==> src/rtl/mpc_cycle_csr.sv <==
// mpc_cycle_csr: mixed-precision cycle CSR and weight operand-slice stage.
// Holds the cycle, format, ratio and skip-size CSRs. Forwards the current
// cycle, format and skip size to the ID-stage mixed-precision controller and
// absorbs that controller's next-cycle updates. On each ID->EX advance of a
// dotp it registers the weight sub-operand slice selected by the current cycle.
//
// Ports:
//   clk, rst_n                       clock, asynchronous active-low reset
//   csr_we_i/addr_i/wdata_i          CSR write port
//   csr_rdata_o                      CSR read data, combinational on csr_addr_i
//   wcsr_i, next_cycle_i             controller cycle update request
//   sel_i                            cycle source: 0/3 CSR, 1 CSR write, 2 controller
//   current_cycle_o                  forwarded cycle to controller
//   ivec_fmt_o, skip_size_o          format and skip-size fields
//   id_valid_i, ex_ready_i           ID/EX handshake
//   is_dotp_i, op_b_i                dotp flag and weight operand from ID
//   ex_valid_o, ex_cycle_o           EX slot valid and cycle used
//   ex_wslice_o                      selected weight slice, zero-extended
module mpc_cycle_csr #(
    parameter int unsigned NBITS_MIXED_CYCLES = 3,
    parameter int unsigned NBITS_MAX_KER      = 8,
    parameter int unsigned FMT_W              = 4
) (
    input  logic                          clk,
    input  logic                          rst_n,
    input  logic                          csr_we_i,
    input  logic [11:0]                   csr_addr_i,
    input  logic [31:0]                   csr_wdata_i,
    output logic [31:0]                   csr_rdata_o,
    input  logic                          wcsr_i,
    input  logic [NBITS_MIXED_CYCLES-1:0] next_cycle_i,
    input  logic [1:0]                    sel_i,
    output logic [NBITS_MIXED_CYCLES-1:0] current_cycle_o,
    output logic [FMT_W-1:0]              ivec_fmt_o,
    output logic [NBITS_MAX_KER-1:0]      skip_size_o,
    input  logic                          id_valid_i,
    input  logic                          ex_ready_i,
    input  logic                          is_dotp_i,
    input  logic [31:0]                   op_b_i,
    output logic                          ex_valid_o,
    output logic [NBITS_MIXED_CYCLES-1:0] ex_cycle_o,
    output logic [31:0]                   ex_wslice_o
);

    localparam int unsigned NC = NBITS_MIXED_CYCLES;
    localparam int unsigned NK = NBITS_MAX_KER;
    localparam logic [11:0] ADDR_CONF  = 12'h00C;
    localparam logic [11:0] ADDR_CYCLE = 12'h00D;

    logic [NC-1:0]    cycle_q, cycle_d;
    logic [NC-1:0]    wr_shadow_q, wr_shadow_d;
    logic [NC-1:0]    nc_shadow_q, nc_shadow_d;
    logic [FMT_W-1:0] fmt_q, fmt_d;
    logic [1:0]       ratio_q, ratio_d;
    logic [NK-1:0]    skip_q, skip_d;
    logic             ex_valid_q, ex_valid_d;
    logic [NC-1:0]    ex_cycle_q, ex_cycle_d;
    logic [31:0]      ex_wslice_q, ex_wslice_d;

    logic             wr_conf, wr_cycle, conf_changes, fire;
    logic [NC-1:0]    cyc_mask;
    logic [2:0]       idx;
    logic [4:0]       shamt;
    logic [31:0]      shifted, slice;
    logic             unused_wdata;

    // Valid cycle bits for a ratio: x1 -> none, x2 -> 1, x4 -> 2, x8 -> 3.
    function automatic logic [NC-1:0] ratio_mask(input logic [1:0] r);
        case (r)
            2'd0:    return '0;
            2'd1:    return NC'(1);
            2'd2:    return NC'(3);
            default: return NC'(7);
        endcase
    endfunction

    assign wr_conf  = csr_we_i && (csr_addr_i == ADDR_CONF);
    assign wr_cycle = csr_we_i && (csr_addr_i == ADDR_CYCLE);
    assign cyc_mask = ratio_mask(ratio_q);
    assign conf_changes = (csr_wdata_i[FMT_W-1:0] != fmt_q) || (csr_wdata_i[9:8] != ratio_q);
    assign unused_wdata = ^csr_wdata_i;

    // CSR next state; cycle source priority: 0x00D write, format change, controller.
    always_comb begin
        cycle_d     = cycle_q;
        wr_shadow_d = wr_shadow_q;
        nc_shadow_d = nc_shadow_q;
        fmt_d       = fmt_q;
        ratio_d     = ratio_q;
        skip_d      = skip_q;
        if (wr_conf) begin
            fmt_d   = csr_wdata_i[FMT_W-1:0];
            ratio_d = csr_wdata_i[9:8];
            skip_d  = csr_wdata_i[16 +: NK];
        end
        if (wr_cycle) begin
            cycle_d     = csr_wdata_i[NC-1:0] & cyc_mask;
            wr_shadow_d = csr_wdata_i[NC-1:0] & cyc_mask;
        end else if (wr_conf && conf_changes) begin
            cycle_d = '0;
        end else if (wcsr_i) begin
            cycle_d = next_cycle_i & cyc_mask;
        end
        if (wcsr_i) begin
            nc_shadow_d = next_cycle_i & cyc_mask;
        end
    end

    // Forwarding mux lets the controller see its own update without a bubble.
    always_comb begin
        case (sel_i)
            2'd1:    current_cycle_o = wr_shadow_q;
            2'd2:    current_cycle_o = nc_shadow_q;
            default: current_cycle_o = cycle_q;
        endcase
    end

    // Chunk width is 32/ratio; the masked cycle picks which chunk.
    always_comb begin
        idx   = 3'(current_cycle_o & cyc_mask);
        shamt = '0;
        case (ratio_q)
            2'd1:    shamt = {idx[0], 4'd0};
            2'd2:    shamt = {idx[1:0], 3'd0};
            2'd3:    shamt = {idx, 2'd0};
            default: shamt = '0;
        endcase
        shifted = op_b_i >> shamt;
        case (ratio_q)
            2'd1:    slice = shifted & 32'h0000_FFFF;
            2'd2:    slice = shifted & 32'h0000_00FF;
            2'd3:    slice = shifted & 32'h0000_000F;
            default: slice = op_b_i;
        endcase
    end

    // EX slot: load on fire, drain when EX accepts without a fire, hold on stall.
    assign fire = id_valid_i && ex_ready_i && is_dotp_i;

    always_comb begin
        ex_valid_d  = ex_valid_q;
        ex_cycle_d  = ex_cycle_q;
        ex_wslice_d = ex_wslice_q;
        if (fire) begin
            ex_valid_d  = 1'b1;
            ex_cycle_d  = current_cycle_o;
            ex_wslice_d = slice;
        end else if (ex_ready_i) begin
            ex_valid_d = 1'b0;
        end
    end

    always_ff @(posedge clk or negedge rst_n) begin
        if (!rst_n) begin
            cycle_q     <= '0;
            wr_shadow_q <= '0;
            nc_shadow_q <= '0;
            fmt_q       <= '0;
            ratio_q     <= '0;
            skip_q      <= '0;
            ex_valid_q  <= 1'b0;
            ex_cycle_q  <= '0;
            ex_wslice_q <= '0;
        end else begin
            cycle_q     <= cycle_d;
            wr_shadow_q <= wr_shadow_d;
            nc_shadow_q <= nc_shadow_d;
            fmt_q       <= fmt_d;
            ratio_q     <= ratio_d;
            skip_q      <= skip_d;
            ex_valid_q  <= ex_valid_d;
            ex_cycle_q  <= ex_cycle_d;
            ex_wslice_q <= ex_wslice_d;
        end
    end

    // CSR read-back; unmapped addresses and unused bits read 0.
    always_comb begin
        csr_rdata_o = '0;
        case (csr_addr_i)
            ADDR_CYCLE: csr_rdata_o[NC-1:0] = cycle_q;
            ADDR_CONF: begin
                csr_rdata_o[FMT_W-1:0] = fmt_q;
                csr_rdata_o[9:8]       = ratio_q;
                csr_rdata_o[16 +: NK]  = skip_q;
            end
            default: csr_rdata_o = '0;
        endcase
    end

    assign ivec_fmt_o  = fmt_q;
    assign skip_size_o = skip_q;
    assign ex_valid_o  = ex_valid_q;
    assign ex_cycle_o  = ex_cycle_q;
    assign ex_wslice_o = ex_wslice_q;

endmodule

==> config.mk <==
export PLATFORM = asap7
export DESIGN_NAME = mpc_cycle_csr
export DESIGN_NICKNAME = d
export VERILOG_FILES = /design/src/rtl/mpc_cycle_csr.sv
export SDC_FILE = /design/constraint.sdc
export NUM_CORES = 1
export LEC_CHECK = 0
export ABC_AREA = 1
export BUFFER_PORTS_ARGS = -buffer_cell BUFx2_ASAP7_75t_R
export CAP_MARGIN = 20
export CORE_ASPECT_RATIO = 1.5
export CORE_MARGIN = 3
export CORE_UTILIZATION = 35
export CORNER = BC
export CTS_BUF_LIST = BUFx8_ASAP7_75t_R
export DETAILED_ROUTE_END_ITERATION = 7
export GPL_TIMING_DRIVEN = 0
export HOLD_SLACK_MARGIN = 10.0
export PLACE_DENSITY_LB_ADDON = 0.3
export SKIP_CTS_REPAIR_TIMING = 1
export SLEW_MARGIN = 25
export SYNTH_ARGS = -nofsm -noshare
export SYNTH_HDL_FRONTEND = slang
export SYNTH_SLANG_ARGS = --single-unit
==> constraint.sdc <==
# times in ps, capacitances in fF
create_clock -name clk -period 284 [get_ports clk]
set_input_delay 56.8 -clock clk [delete_from_list [all_inputs] [get_ports clk]]
set_output_delay 56.8 -clock clk [all_outputs]
set_load 5 [all_outputs]
==> results of run 1 <==
[final timing paths]
path                                              from                          end  slack, ps
max in group asynchronous                        rst_n   ex_wslice_o[5]$_DFFE_PN0P_        188
worst min register to register  ex_valid_o$_DFFE_PN0P_       ex_valid_o$_DFFE_PN0P_         39
worst max-delay path            cycle_q[0]$_DFFE_PN0P_           current_cycle_o[0]         20
worst min-delay path                        ex_ready_i       ex_valid_o$_DFFE_PN0P_         23
min in group asynchronous                        rst_n  ex_wslice_o[16]$_DFFE_PN0P_         56
worst max register to register  ratio_q[0]$_DFFE_PN0P_   ex_wslice_o[8]$_DFFE_PN0P_         48
[state kept, by name, summed over array words and instances, names as in the netlist]
name,cells
cycle_q,3
ex_cycle_o,3
nc_shadow_q,3
ex_wslice_o,32
ivec_fmt_o,4
ex_valid_o,1
ratio_q,2
skip_size_o,8
wr_shadow_q,3
[stage by stage]
stage / setup slack [ps] / total power [mW]
2_1_floorplan: 47.0 / 0.566
3_3_place_gp: 20.6 / 0.649
3_5_place_dp: 20.7 / 0.650
4_1_cts: 19.4 / 0.956
5_1_grt: 12.8 / 0.984
6_report: 19.6 / 0.948
[synthesized netlist by cell type]
| master | count |
|---|---|
| NOR2x1_ASAP7_75t_R | 100 |
| OAI22x1_ASAP7_75t_R | 2 |
| BUFx4f_ASAP7_75t_R | 2 |
| AO22x1_ASAP7_75t_R | 6 |
| NOR3x1_ASAP7_75t_R | 4 |
| NAND2x1_ASAP7_75t_R | 17 |
| OA21x2_ASAP7_75t_R | 20 |
| BUFx3_ASAP7_75t_R | 4 |
| NAND2x2_ASAP7_75t_R | 2 |
| NOR3x2_ASAP7_75t_R | 1 |
| DFFASRHQNx1_ASAP7_75t_R | 59 |
| AOI21x1_ASAP7_75t_R | 58 |
| AO21x1_ASAP7_75t_R | 39 |
| XOR2x1_ASAP7_75t_R | 1 |
| BUFx6f_ASAP7_75t_R | 5 |
| AND3x1_ASAP7_75t_R | 35 |
| TIELOx1_ASAP7_75t_R | 1 |
| AO221x1_ASAP7_75t_R | 1 |
| INVx2_ASAP7_75t_R | 3 |
| BUFx2_ASAP7_75t_R | 36 |
| NAND3x1_ASAP7_75t_R | 7 |
| NOR2x2_ASAP7_75t_R | 8 |
| AND4x1_ASAP7_75t_R | 3 |
| TIEHIx1_ASAP7_75t_R | 1 |
| AND2x2_ASAP7_75t_R | 9 |
| BUFx12f_ASAP7_75t_R | 3 |
| OAI21x1_ASAP7_75t_R | 64 |
| OR4x1_ASAP7_75t_R | 3 |
| INVx1_ASAP7_75t_R | 96 |
| INVx3_ASAP7_75t_R | 3 |
| OR3x1_ASAP7_75t_R | 1 |
[cells by family (layout without fill, tap and decap cells)]
| logic type | Yosys count | in the layout | synth area share (%) |
|---|---|---|---|
| AOI/OAI and AO/OA | 190 | 190 | 29.4 |
| and+or+nand+nor | 190 | 190 | 25.7 |
| buffers and inverters | 152 | 300 | 13.1 |
| DFF | 59 | 59 | 31.4 |
| other | 2 | 77 | 0.123 |
| xor gates and xnor gates | 1 | 1 | 0.246 |
[where the power goes]
group	internal, mW	leakage [nW]	switching (mW)
Combinational	0.130	39.5	0.242
Sequential	0.262	6.74	0.00925
Clock	0.170	1.86	0.135
[metal layers]
layer  vias up  track usage, %
M7           -               0
M6           2               0
M5           2            2.57
M4          79            5.61
M3         297            11.8
M2        3053            10.8
M1        2247               -
[worst max-delay path, stage by stage (launching register included)]
cell and delay, ps:
DFFASRHQNx1_ASAP7_75t_R 44, INVx1_ASAP7_75t_R 19, OAI21x1_ASAP7_75t_R 22, NAND2x1_ASAP7_75t_R 33
BUFx6f_ASAP7_75t_R 24, BUFx2_ASAP7_75t_R 23
[final cells by class]
type	instances	area [um2]	area share [%]
Buffer	50	4.72	5.25
Tie cell	77	3.37	3.74
Timing Repair Buffer	132	9.62	10.7
Tap cell	126	3.67	4.08
Clock inverter	6	0.481	0.535
Sequential cell	59	22.4	24.9
Inverter	102	4.59	5.11
Clock buffer	10	1.75	1.94
Multi-Input combinational cell	381	39.4	43.8
==> load_flow_metrics.sql, run 1 <==
INSERT INTO impl_metrics (metric_group, metric, value, unit) VALUES
('worst_setup_path', 'worstSetupPathType', 'flip-flop to output pin', ''),
('placement', 'placed_cell_area', '87.7', 'um2'),
('sta', 'fmax', '3.78', 'GHz'),
('die', 'die_h', '23.5', 'um'),
('grt', 'wire_length_of_the_first_global_routing_pass', '3150', 'um'),
('worst_setup_path', 'critical_path_peak_fanout', '10', ''),
('sta', 'timing.final.hold_violations', '0', ''),
('placement', 'io_buffer_count', '132', ''),
('placement', 'post-place-cells', '927', ''),
('sta', 'tightest_slew', '207', 'ps'),
('final_layout', 'final_area', '90.0', 'um2'),
('synth', 'yosys_warnings', '1', ''),
('final_layout', 'final_nets', '900', ''),
('run_status', 'outcome', 'complete, no violations', ''),
('clock_tree', 'cts.htree.levels', '3', ''),
('route', 'routedLengthm2', '664', 'um'),
('die', 'fp.coreArea', '197', 'um2'),
('route', 'wire_per_inst', '2.26', 'um'),
('grt', 'grt_start_max_net_pins', '60', ''),
('grt', 'grt_pass1_vias', '5480', ''),
('min_path', 'hold_class', 'input pin to flip-flop', ''),
('route', 'm3_length', '964', 'um'),
('synth', 'ys_seq_elements', '59', ''),
('synth', 'yosysUniqueCellTypes', '31', ''),
('final_layout', 'area_growth', '26.4', '%'),
('pwr', 'power-per-cell-area', '10500', 'mW/mm2'),
('final_layout', 'antenna-diode-count', '0', ''),
('worst_setup_path', 'worst-endpoint-arrival', '208', 'ps'),
('job', 'maxCapViolCount', '0', ''),
('clock_tree', 'sink_count', '59', ''),
('sta', 'fin_worst_hold_slack', '22.7', 'ps'),
('final_layout', 'layout.cells.most_common_list', '168 x BUFx2_ASAP7_75t_R, 100 x NOR2x1_ASAP7_75t_R, 96 x INVx1_ASAP7_75t_R', ''),
('sta', 'final.setup.tns', '0', 'ps'),
('final_layout', 'post_route_cells_drive_above_1_share', '29.9', '%'),
('sta', 'skew', '2.53', 'ps'),
('die', 'num_io_pins', '171', ''),
('synth', 'synth_top_area_share', '31.4', '%'),
('route', 'vias_per_cell', '6.02', ''),
('final_layout', 'count_of_filler_cells_inserted_in_the_layout', '1117', ''),
('worst_setup_path', 'crit_path_launch_type', 'flip-flop', ''),
('synth', 'post_synth_instance_area', '71.2', 'um2'),
('final_layout', 'layout.cells.most_common', 'BUFx2_ASAP7_75t_R', ''),
('synth', 'syn_avg_cell_area', '0.120', 'um2'),
('route', 'via_count', '5680', ''),
('sta', 'post-route-min-period', '264', 'ps'),
('min_path', 'hold_path_depth', '2', ''),
('clock_tree', 'cts-buffers-inserted', '9', ''),
('synth', 'synth.area.top_cells', 'DFFASRHQNx1_ASAP7_75t_R 31%, NOR2x1_ASAP7_75t_R 12%, OAI21x1_ASAP7_75t_R 10%', ''),
('worst_setup_path', 'worstRegToRegCells', '11', ''),
('sta', 'period_utilization', '93.1', '%'),
('sta', 'slew_violations', '0', ''),
('die', 'die_w', '17.6', 'um'),
('placement', 'detailedPlacementHpwl', '1810', 'um'),
('clock_tree', 'cts.path.max_buffers', '2', ''),
('route', 'drcViolationCount', '0', ''),
('sta', 'grt_setup_unrepaired', 'no', ''),
('final_layout', 'layout.core_utilization', '45.6', '%'),
('die', 'die_area', '414', 'um2'),
('route', 'detailroute.wirelength.m4', '374', 'um'),
('worst_setup_path', 'worst_ep_required_time', '227', 'ps'),
('final_layout', 'fin_cells', '943', ''),
('clock_tree', 'clkLatencyLatePin', '42', 'ps'),
('sta', 'report.final.setup_viol', '0', ''),
('clock_tree', 'tritoncts', 'done', ''),
('synth', 'share_of_synthesized_area_occupied_by_flip_flops_and_latches', '31.4', '%'),
('die', 'floorplan.initialDensity', '36.0', '%'),
('route', 'ant_nets', '0', ''),
('synth', 'postSynthCellCount', '594', ''),
('worst_setup_path', 'critical_path.endpoint_type', 'output pin', ''),
('synth', 'yosysTopAreaCell', 'DFFASRHQNx1_ASAP7_75t_R', ''),
('clock_tree', 'worst_setup_hold_path_clk_slew', '11', 'ps'),
('die', 'row_count', '63', ''),
('grt', 'grt_overflow_total', '0', ''),
('placement', 'finalWeightedCongestion', '0.567', ''),
('sta', 'slew_headroom', '35.2', '%'),
('pwr', 'power.static_leakage', '48.1', 'nW'),
('route', 'first_pass_iters', '4', ''),
('pwr', 'vdd_drop_max', '4.19', 'mV'),
('clock_tree', 'cts.root.buffer_cell', 'BUFx8_ASAP7_75t_R', ''),
('route', 'detail_route.wirelength', '2130', 'um'),
('grt', 'grt_use_total', '6.21', '%'),
('route', 'drt_first_iter_violations', '72', '');
Power figures use the tool's default switching activity.
==> run 2, diff against run 1 <==
--- a/config.mk
+++ b/config.mk
@@ -8,7 +8,6 @@
 export ABC_AREA = 1
 export BUFFER_PORTS_ARGS = -buffer_cell BUFx2_ASAP7_75t_R
 export CAP_MARGIN = 20
-export CORE_ASPECT_RATIO = 1.5
 export CORE_MARGIN = 3
 export CORE_UTILIZATION = 35
 export CORNER = BC
==> run 2 against run 1 <==
Net effect:
- via count up 0.53%
- core utilization up 0.11 points
- non-clock buffer count stayed put
- sequential power about the same
- register-to-register slack gained 3 ps
- final area decreased by 0.75%
- critical path type is now input pin to output pin
- critical endpoint is now csr_rdata_o[8]
- largest cell class unchanged
==> load_flow_metrics.sql, run 2 (synthesis results as in run 1) <==
INSERT INTO impl_metrics (metric_group, metric, value, unit) VALUES
('clock_tree', 'tritoncts', 'done', ''),
('route', 'via_count', '5710', ''),
('clock_tree', 'clkLatencyLatePin', '41', 'ps'),
('die', 'num_io_pins', '171', ''),
('route', 'first_pass_iters', '4', ''),
('run_status', 'outcome', 'complete, no violations', ''),
('sta', 'timing.final.hold_violations', '0', ''),
('sta', 'fmax', '3.75', 'GHz'),
('min_path', 'hold_start', 'ex_ready_i', ''),
('clock_tree', 'cts-buffers-inserted', '9', ''),
('pwr', 'power-per-cell-area', '10700', 'mW/mm2'),
('final_layout', 'antenna-diode-count', '0', ''),
('route', 'vias_per_cell', '6.21', ''),
('sta', 'fin_worst_hold_slack', '22.6', 'ps'),
('final_layout', 'post_route_cells_drive_above_1_share', '29.7', '%'),
('route', 'ant_nets', '0', ''),
('route', 'detail_route.wirelength', '2070', 'um'),
('final_layout', 'area_growth', '25.5', '%'),
('route', 'm3_length', '926', 'um'),
('placement', 'io_buffer_count', '132', ''),
('die', 'die_h', '20.3', 'um'),
('placement', 'detailedPlace.worstSlack', '18.4', 'ps'),
('grt', 'grt_use_total', '6.06', '%'),
('final_layout', 'layout.cells.most_common_list', '168 x BUFx2_ASAP7_75t_R, 100 x NOR2x1_ASAP7_75t_R, 97 x INVx1_ASAP7_75t_R', ''),
('placement', 'finalWeightedCongestion', '0.541', ''),
('worst_setup_path', 'crit_path_launch_type', 'input pin', ''),
('grt', 'grt_overflow_total', '0', ''),
('worst_setup_path', 'critical_path.startpoint', 'csr_addr_i[9]', ''),
('sta', 'slew_headroom', '33.2', '%'),
('clock_tree', 'sink_count', '59', ''),
('clock_tree', 'cts.htree.levels', '3', ''),
('die', 'fp.coreArea', '196', 'um2'),
('sta', 'slew_violations', '0', ''),
('worst_setup_path', 'worst-endpoint-arrival', '210', 'ps'),
('grt', 'grt_start_max_net_pins', '60', ''),
('pwr', 'power.static_leakage', '48.1', 'nW'),
('final_layout', 'final_nets', '900', ''),
('sta', 'postLayoutSetupSlackWorst', '17.6', 'ps'),
('sta', 'tightest_slew', '214', 'ps'),
('die', 'die_area', '410', 'um2'),
('clock_tree', 'cts.root.buffer_cell', 'BUFx8_ASAP7_75t_R', ''),
('worst_setup_path', 'critical_path.reg2reg.startpoint', 'ratio_q[0]$_DFFE_PN0P_', ''),
('die', 'die_w', '20.3', 'um'),
('clock_tree', 'worst_setup_hold_path_clk_slew', '12', 'ps'),
('pwr', 'p_total', '0.955', 'mW'),
('route', 'wire_per_inst', '2.25', 'um'),
('job', 'maxCapViolCount', '0', ''),
('route', 'routedLengthm2', '694', 'um'),
('worst_setup_path', 'worstSetupPathType', 'input pin to output pin', ''),
('min_path', 'hold_class', 'input pin to flip-flop', ''),
('grt', 'grt_pass1_vias', '5407', ''),
('route', 'detailroute.wirelength.m4', '285', 'um'),
('sta', 'grt_setup_unrepaired', 'no', ''),
('sta', 'final.setup.tns', '0', 'ps'),
('route', 'drt_first_iter_violations', '57', ''),
('worst_setup_path', 'critical_path.endpoint_type', 'output pin', ''),
('final_layout', 'final_area', '89.3', 'um2'),
('pwr', 'vdd_drop_max', '2.83', 'mV'),
('sta', 'report.final.setup_viol', '0', ''),
('sta', 'post-route-min-period', '266', 'ps'),
('clock_tree', 'cts.path.max_buffers', '2', ''),
('placement', 'placed_cell_area', '87.0', 'um2'),
('worst_setup_path', 'critical_path_peak_fanout', '10', ''),
('final_layout', 'layout.cells.most_common', 'BUFx2_ASAP7_75t_R', ''),
('route', 'drcViolationCount', '0', ''),
('final_layout', 'largest_register_ff_count', '32', ''),
('die', 'row_count', '51', ''),
('sta', 'skew', '2.78', 'ps'),
('sta', 'period_utilization', '93.8', '%'),
('worst_setup_path', 'worst_ep_required_time', '227', 'ps'),
('grt', 'wire_length_of_the_first_global_routing_pass', '3070', 'um'),
('die', 'floorplan.initialDensity', '36.4', '%'),
('placement', 'detailedPlacementHpwl', '1720', 'um');
==> run 2: cell count changes in the layout (fill, tap and decap cells not counted) <==
cell,change
BUFx8_ASAP7_75t_R,+1
INVx3_ASAP7_75t_R,-1
INVx2_ASAP7_75t_R,+1
INVx1_ASAP7_75t_R,+1
INVx4_ASAP7_75t_R,-2
==> run 2: path summary, 6_finish.rpt <==
| check | end | slack (ps) | cells past startpoint |
|---|---|---|---|
| min | ex_valid_o$_DFFE_PN0P_ | 23 | 2 |
| max | csr_rdata_o[8] | 18 | 7 |
| max in group asynchronous | skip_size_o[0]$_DFFE_PN0P_ | 181 | 1 |
| min in group asynchronous | ex_wslice_o[11]$_DFFE_PN0P_ | 51 | 1 |
| max reg2reg | ex_wslice_o[13]$_DFFE_PN0P_ | 51 | 11 |
| min reg2reg | ex_valid_o$_DFFE_PN0P_ | 38 | 1 |
==> run 2: cell type report <==
| cell class | instances | area (um2) |
|---|---|---|
| clock inverters | 5 | 0.335 |
| flip-flops and latches | 59 | 22.4 |
| repair buffers | 132 | 9.62 |
| plain buffers | 50 | 4.72 |
| fillers | 1140 | 106 |
| inverters | 102 | 4.59 |
| tie cells | 77 | 3.37 |
| multi-input cells | 381 | 39.4 |
| well taps | 102 | 2.97 |
| clock buffers | 11 | 1.92 |
==> run 2: critical path: stages <==
cell                delay (ps)
BUFx2_ASAP7_75t_R           11
OR4x1_ASAP7_75t_R           27
NOR2x1_ASAP7_75t_R          13
AND4x1_ASAP7_75t_R          29
BUFx2_ASAP7_75t_R           28
AND3x1_ASAP7_75t_R          22
BUFx2_ASAP7_75t_R           21
==> run 2: per-stage QoR <==
stage | cells | utilization (%)
floorplan | 669 | -
global placement | 903 | 44.5
detailed placement | 903 | 44.5
CTS | 919 | 45.7
global route | 919 | 45.7
finish | 919 | 45.7
==> run 2: per-layer routing <==
layer / part of all wire [%] / track usage [%]
M7: 0 / 0
M6: 0 / 0
M5: 7.8 / 3.05
M4: 14 / 4.19
M3: 45 / 11.3
M2: 34 / 11.3
==> run 2: power by group <==
part	switching, mW	total, mW	internal (mW)
combinational	0.241	0.371	0.130
sequential	0.00936	0.271	0.262
clock	0.131	0.313	0.181
==> run 3, diff against run 2 <==
--- a/config.mk
+++ b/config.mk
@@ -6,16 +6,18 @@
 export NUM_CORES = 1
 export LEC_CHECK = 0
 export ABC_AREA = 1
+export ABC_CLOCK_PERIOD_IN_PS = 284
 export BUFFER_PORTS_ARGS = -buffer_cell BUFx2_ASAP7_75t_R
 export CAP_MARGIN = 20
 export CORE_MARGIN = 3
-export CORE_UTILIZATION = 35
+export CORE_UTILIZATION = 54
 export CORNER = BC
 export CTS_BUF_LIST = BUFx8_ASAP7_75t_R
 export DETAILED_ROUTE_END_ITERATION = 7
 export GPL_TIMING_DRIVEN = 0
 export HOLD_SLACK_MARGIN = 10.0
 export PLACE_DENSITY_LB_ADDON = 0.3
+export RECOVER_POWER = 25
 export SKIP_CTS_REPAIR_TIMING = 1
 export SLEW_MARGIN = 25
 export SYNTH_ARGS = -nofsm -noshare
==> run 3 against run 2 <==
Net effect:
- non-clock buffer count is the same
- total power grew 2.8%
- final area shrank 0.38%
- combinational power is essentially flat
- register-to-register slack lost 2 ps
- sequential share of layout area grew 0.094 points
- core utilization grew 25 points
- critical endpoint is now csr_rdata_o[19]
- largest cell class unchanged
- routed wire length shrank 2.8%
- via count grew 1.3%
- worst setup slack lost 0.31 ps
==> load_flow_metrics.sql, run 3 (synthesis results as in run 1) <==
INSERT INTO impl_metrics (metric_group, metric, value, unit) VALUES
('run_status', 'outcome', 'complete, no violations', ''),
('die', 'num_io_pins', '171', ''),
('worst_setup_path', 'critPathTopFamily', 'simple AND/OR/NAND/NOR gates', ''),
('sta', 'timing.final.hold_violations', '0', ''),
('final_layout', 'count_of_filler_cells_inserted_in_the_layout', '706', ''),
('grt', 'grt_overflow_total', '0', ''),
('final_layout', 'layout.cells.most_common', 'BUFx2_ASAP7_75t_R', ''),
('worst_setup_path', 'critical_path.startpoint', 'csr_addr_i[9]', ''),
('final_layout', 'layout.cells.most_common_list', '168 x BUFx2_ASAP7_75t_R, 100 x NOR2x1_ASAP7_75t_R, 96 x INVx1_ASAP7_75t_R', ''),
('clock_tree', 'cts-buffers-inserted', '9', ''),
('sta', 'period_utilization', '93.9', '%'),
('clock_tree', 'cts.path.max_buffers', '2', ''),
('clock_tree', 'cts.root.buffer_cell', 'BUFx8_ASAP7_75t_R', ''),
('clock_tree', 'cts.htree.levels', '3', ''),
('worst_setup_path', 'worst-endpoint-arrival', '210', 'ps'),
('pwr', 'power-per-cell-area', '11000', 'mW/mm2'),
('grt', 'grt_pass1_vias', '5717', ''),
('worst_setup_path', 'critical_path.endpoint_type', 'output pin', ''),
('sta', 'report.final.setup_viol', '0', ''),
('worst_setup_path', 'worst_path_most_repeated_cell', 'BUFx2_ASAP7_75t_R', ''),
('final_layout', 'antenna-diode-count', '0', ''),
('grt', 'grt_start_max_net_pins', '60', ''),
('worst_setup_path', 'critical_path.endpoint', 'csr_rdata_o[19]', ''),
('sta', 'final.setup.tns', '0', 'ps'),
('die', 'row_count', '41', ''),
('worst_setup_path', 'reg2reg_to', 'ex_wslice_o[13]$_DFFE_PN0P_', ''),
('final_layout', 'final_nets', '900', ''),
('final_layout', 'area_growth', '25.0', '%'),
('route', 'via_count', '5787', ''),
('final_layout', 'largest_register_ff_count', '32', ''),
('worst_setup_path', 'crit_path_launch_type', 'input pin', ''),
('worst_setup_path', 'timing.critical_path.cells', 'BUFx2 > OR4x1 > NOR2x1 > AND4x1 > BUFx2 > AND3x1 > BUFx2', ''),
('die', 'die_w', '17.5', 'um'),
('clock_tree', 'sink_count', '59', ''),
('job', 'maxCapViolCount', '0', ''),
('clock_tree', 'tritoncts', 'done', ''),
('die', 'fp.coreArea', '127', 'um2'),
('sta', 'fin_worst_hold_slack', '23.3', 'ps'),
('worst_setup_path', 'critical_path_depth', '7', ''),
('pwr', 'power.static_leakage', '48.4', 'nW'),
('sta', 'slew_violations', '0', ''),
('route', 'first_pass_iters', '4', ''),
('die', 'die_area', '305', 'um2'),
('min_path', 'hold_class', 'input pin to flip-flop', ''),
('worst_setup_path', 'buffering_stage_count_on_the_worst_path_with_inverters_included', '3', ''),
('final_layout', 'multi_input_comb_area', '39.4', 'um2'),
('worst_setup_path', 'worstRegToRegCells', '11', ''),
('clock_tree', 'worst_setup_hold_path_clk_slew', '11', 'ps'),
('sta', 'grt_setup_unrepaired', 'no', ''),
('final_layout', 'post_route_cells_drive_above_1_share', '29.9', '%'),
('sta', 'fmax', '3.75', 'GHz'),
('placement', 'io_buffer_count', '132', ''),
('route', 'drt_first_iter_violations', '95', ''),
('route', 'drcViolationCount', '0', ''),
('worst_setup_path', 'critical_path_peak_fanout', '10', ''),
('sta', 'post-route-min-period', '267', 'ps'),
('sta', 'slew_headroom', '33.7', '%'),
('worst_setup_path', 'worstSetupPathType', 'input pin to output pin', ''),
('worst_setup_path', 'slowest_delay', '30', 'ps'),
('worst_setup_path', 'worst_ep_required_time', '227', 'ps'),
('route', 'wire_per_inst', '2.24', 'um'),
('pwr', 'vdd_drop_max', '4.72', 'mV'),
('route', 'ant_nets', '0', ''),
('clock_tree', 'clkLatencyLatePin', '40', 'ps'),
('grt', 'wire_length_of_the_first_global_routing_pass', '3030', 'um'),
('final_layout', 'ff_latch_area', '22.4', 'um2'),
('worst_setup_path', 'timing.reg2reg.setup_slack', '50', 'ps'),
('die', 'die_h', '17.5', 'um'),
('die', 'floorplan.initialDensity', '56.1', '%'),
('sta', 'tightest_slew', '212', 'ps'),
('route', 'detail_route.wirelength', '2010', 'um'),
('sta', 'skew', '2.17', 'ps'),
('placement', 'finalWeightedCongestion', '0.571', ''),
('placement', 'detailedPlacementHpwl', '1690', 'um'),
('grt', 'grt_use_total', '7.94', '%'),
('worst_setup_path', 'critPathSlowestCell', 'AND4x1_ASAP7_75t_R', ''),
('worst_setup_path', 'critical_path.reg2reg.startpoint', 'ratio_q[0]$_DFFE_PN0P_', ''),
('route', 'vias_per_cell', '6.44', '');
-- run 3: changes by cell type in the layout (fill, tap and decap cells not counted), sizes merged --
| cell | change |
|---|---|
| BUF | +2 |
| INV | -2 |
-- run 3: layout make-up --
class / instances / share of cell area [%]
clock buffer: 13 / 2.56
buffer: 50 / 5.31
clock inverter: 3 / 0.262
timing repair buffer: 132 / 10.8
inverter: 102 / 5.16
tie: 77 / 3.79
tap: 82 / 2.69
multi-input combinational: 381 / 44.3
sequential: 59 / 25.1
-- run 3: layer usage --
layer	routed length [um]	vias to the layer above	part of all wire, %	global-route usage, %
M1	-	2247	-	-
M2	585	3050	29	13.7
M3	971	363	48	16.2
M4	266	127	13	4.60
M5	186	0	9.3	4.55
M6	0	0	0	0
M7	0	-	0	0
-- run 3: stage by stage --
step	total power, mW	setup slack, ps	util [%]	std cells	cell area, um2
6_report	0.982	17.3	70.2	899	89.0
5_1_grt	1.01	7.72	70.2	899	89.0
4_1_cts	0.986	18.0	70.2	899	89.0
3_5_place_dp	0.648	18.8	68.2	883	86.4
3_3_place_gp	0.643	21.9	68.2	883	86.4
2_1_floorplan	0.566	47.0	-	669	74.4
-- run 3: worst min-delay path by stage --
stage,from,endpoint,slack (ps),depth (start not counted)
2_1_floorplan,ex_valid_o$_DFFE_PN0P_,ex_valid_o$_DFFE_PN0P_,37,1
3_3_place_gp,ex_valid_o$_DFFE_PN0P_,ex_valid_o$_DFFE_PN0P_,38,1
3_5_place_dp,ex_valid_o$_DFFE_PN0P_,ex_valid_o$_DFFE_PN0P_,39,1
4_1_cts,ex_ready_i,ex_valid_o$_DFFE_PN0P_,22,2
5_1_grt,ex_ready_i,ex_valid_o$_DFFE_PN0P_,21,2
6_report,ex_ready_i,ex_valid_o$_DFFE_PN0P_,23,2
-- run 3: power by group --
group / total, mW / switching (mW) / internal [mW]
combinational: 0.372 / 0.242 / 0.130
sequential: 0.271 / 0.00964 / 0.262
clock: 0.339 / 0.128 / 0.211
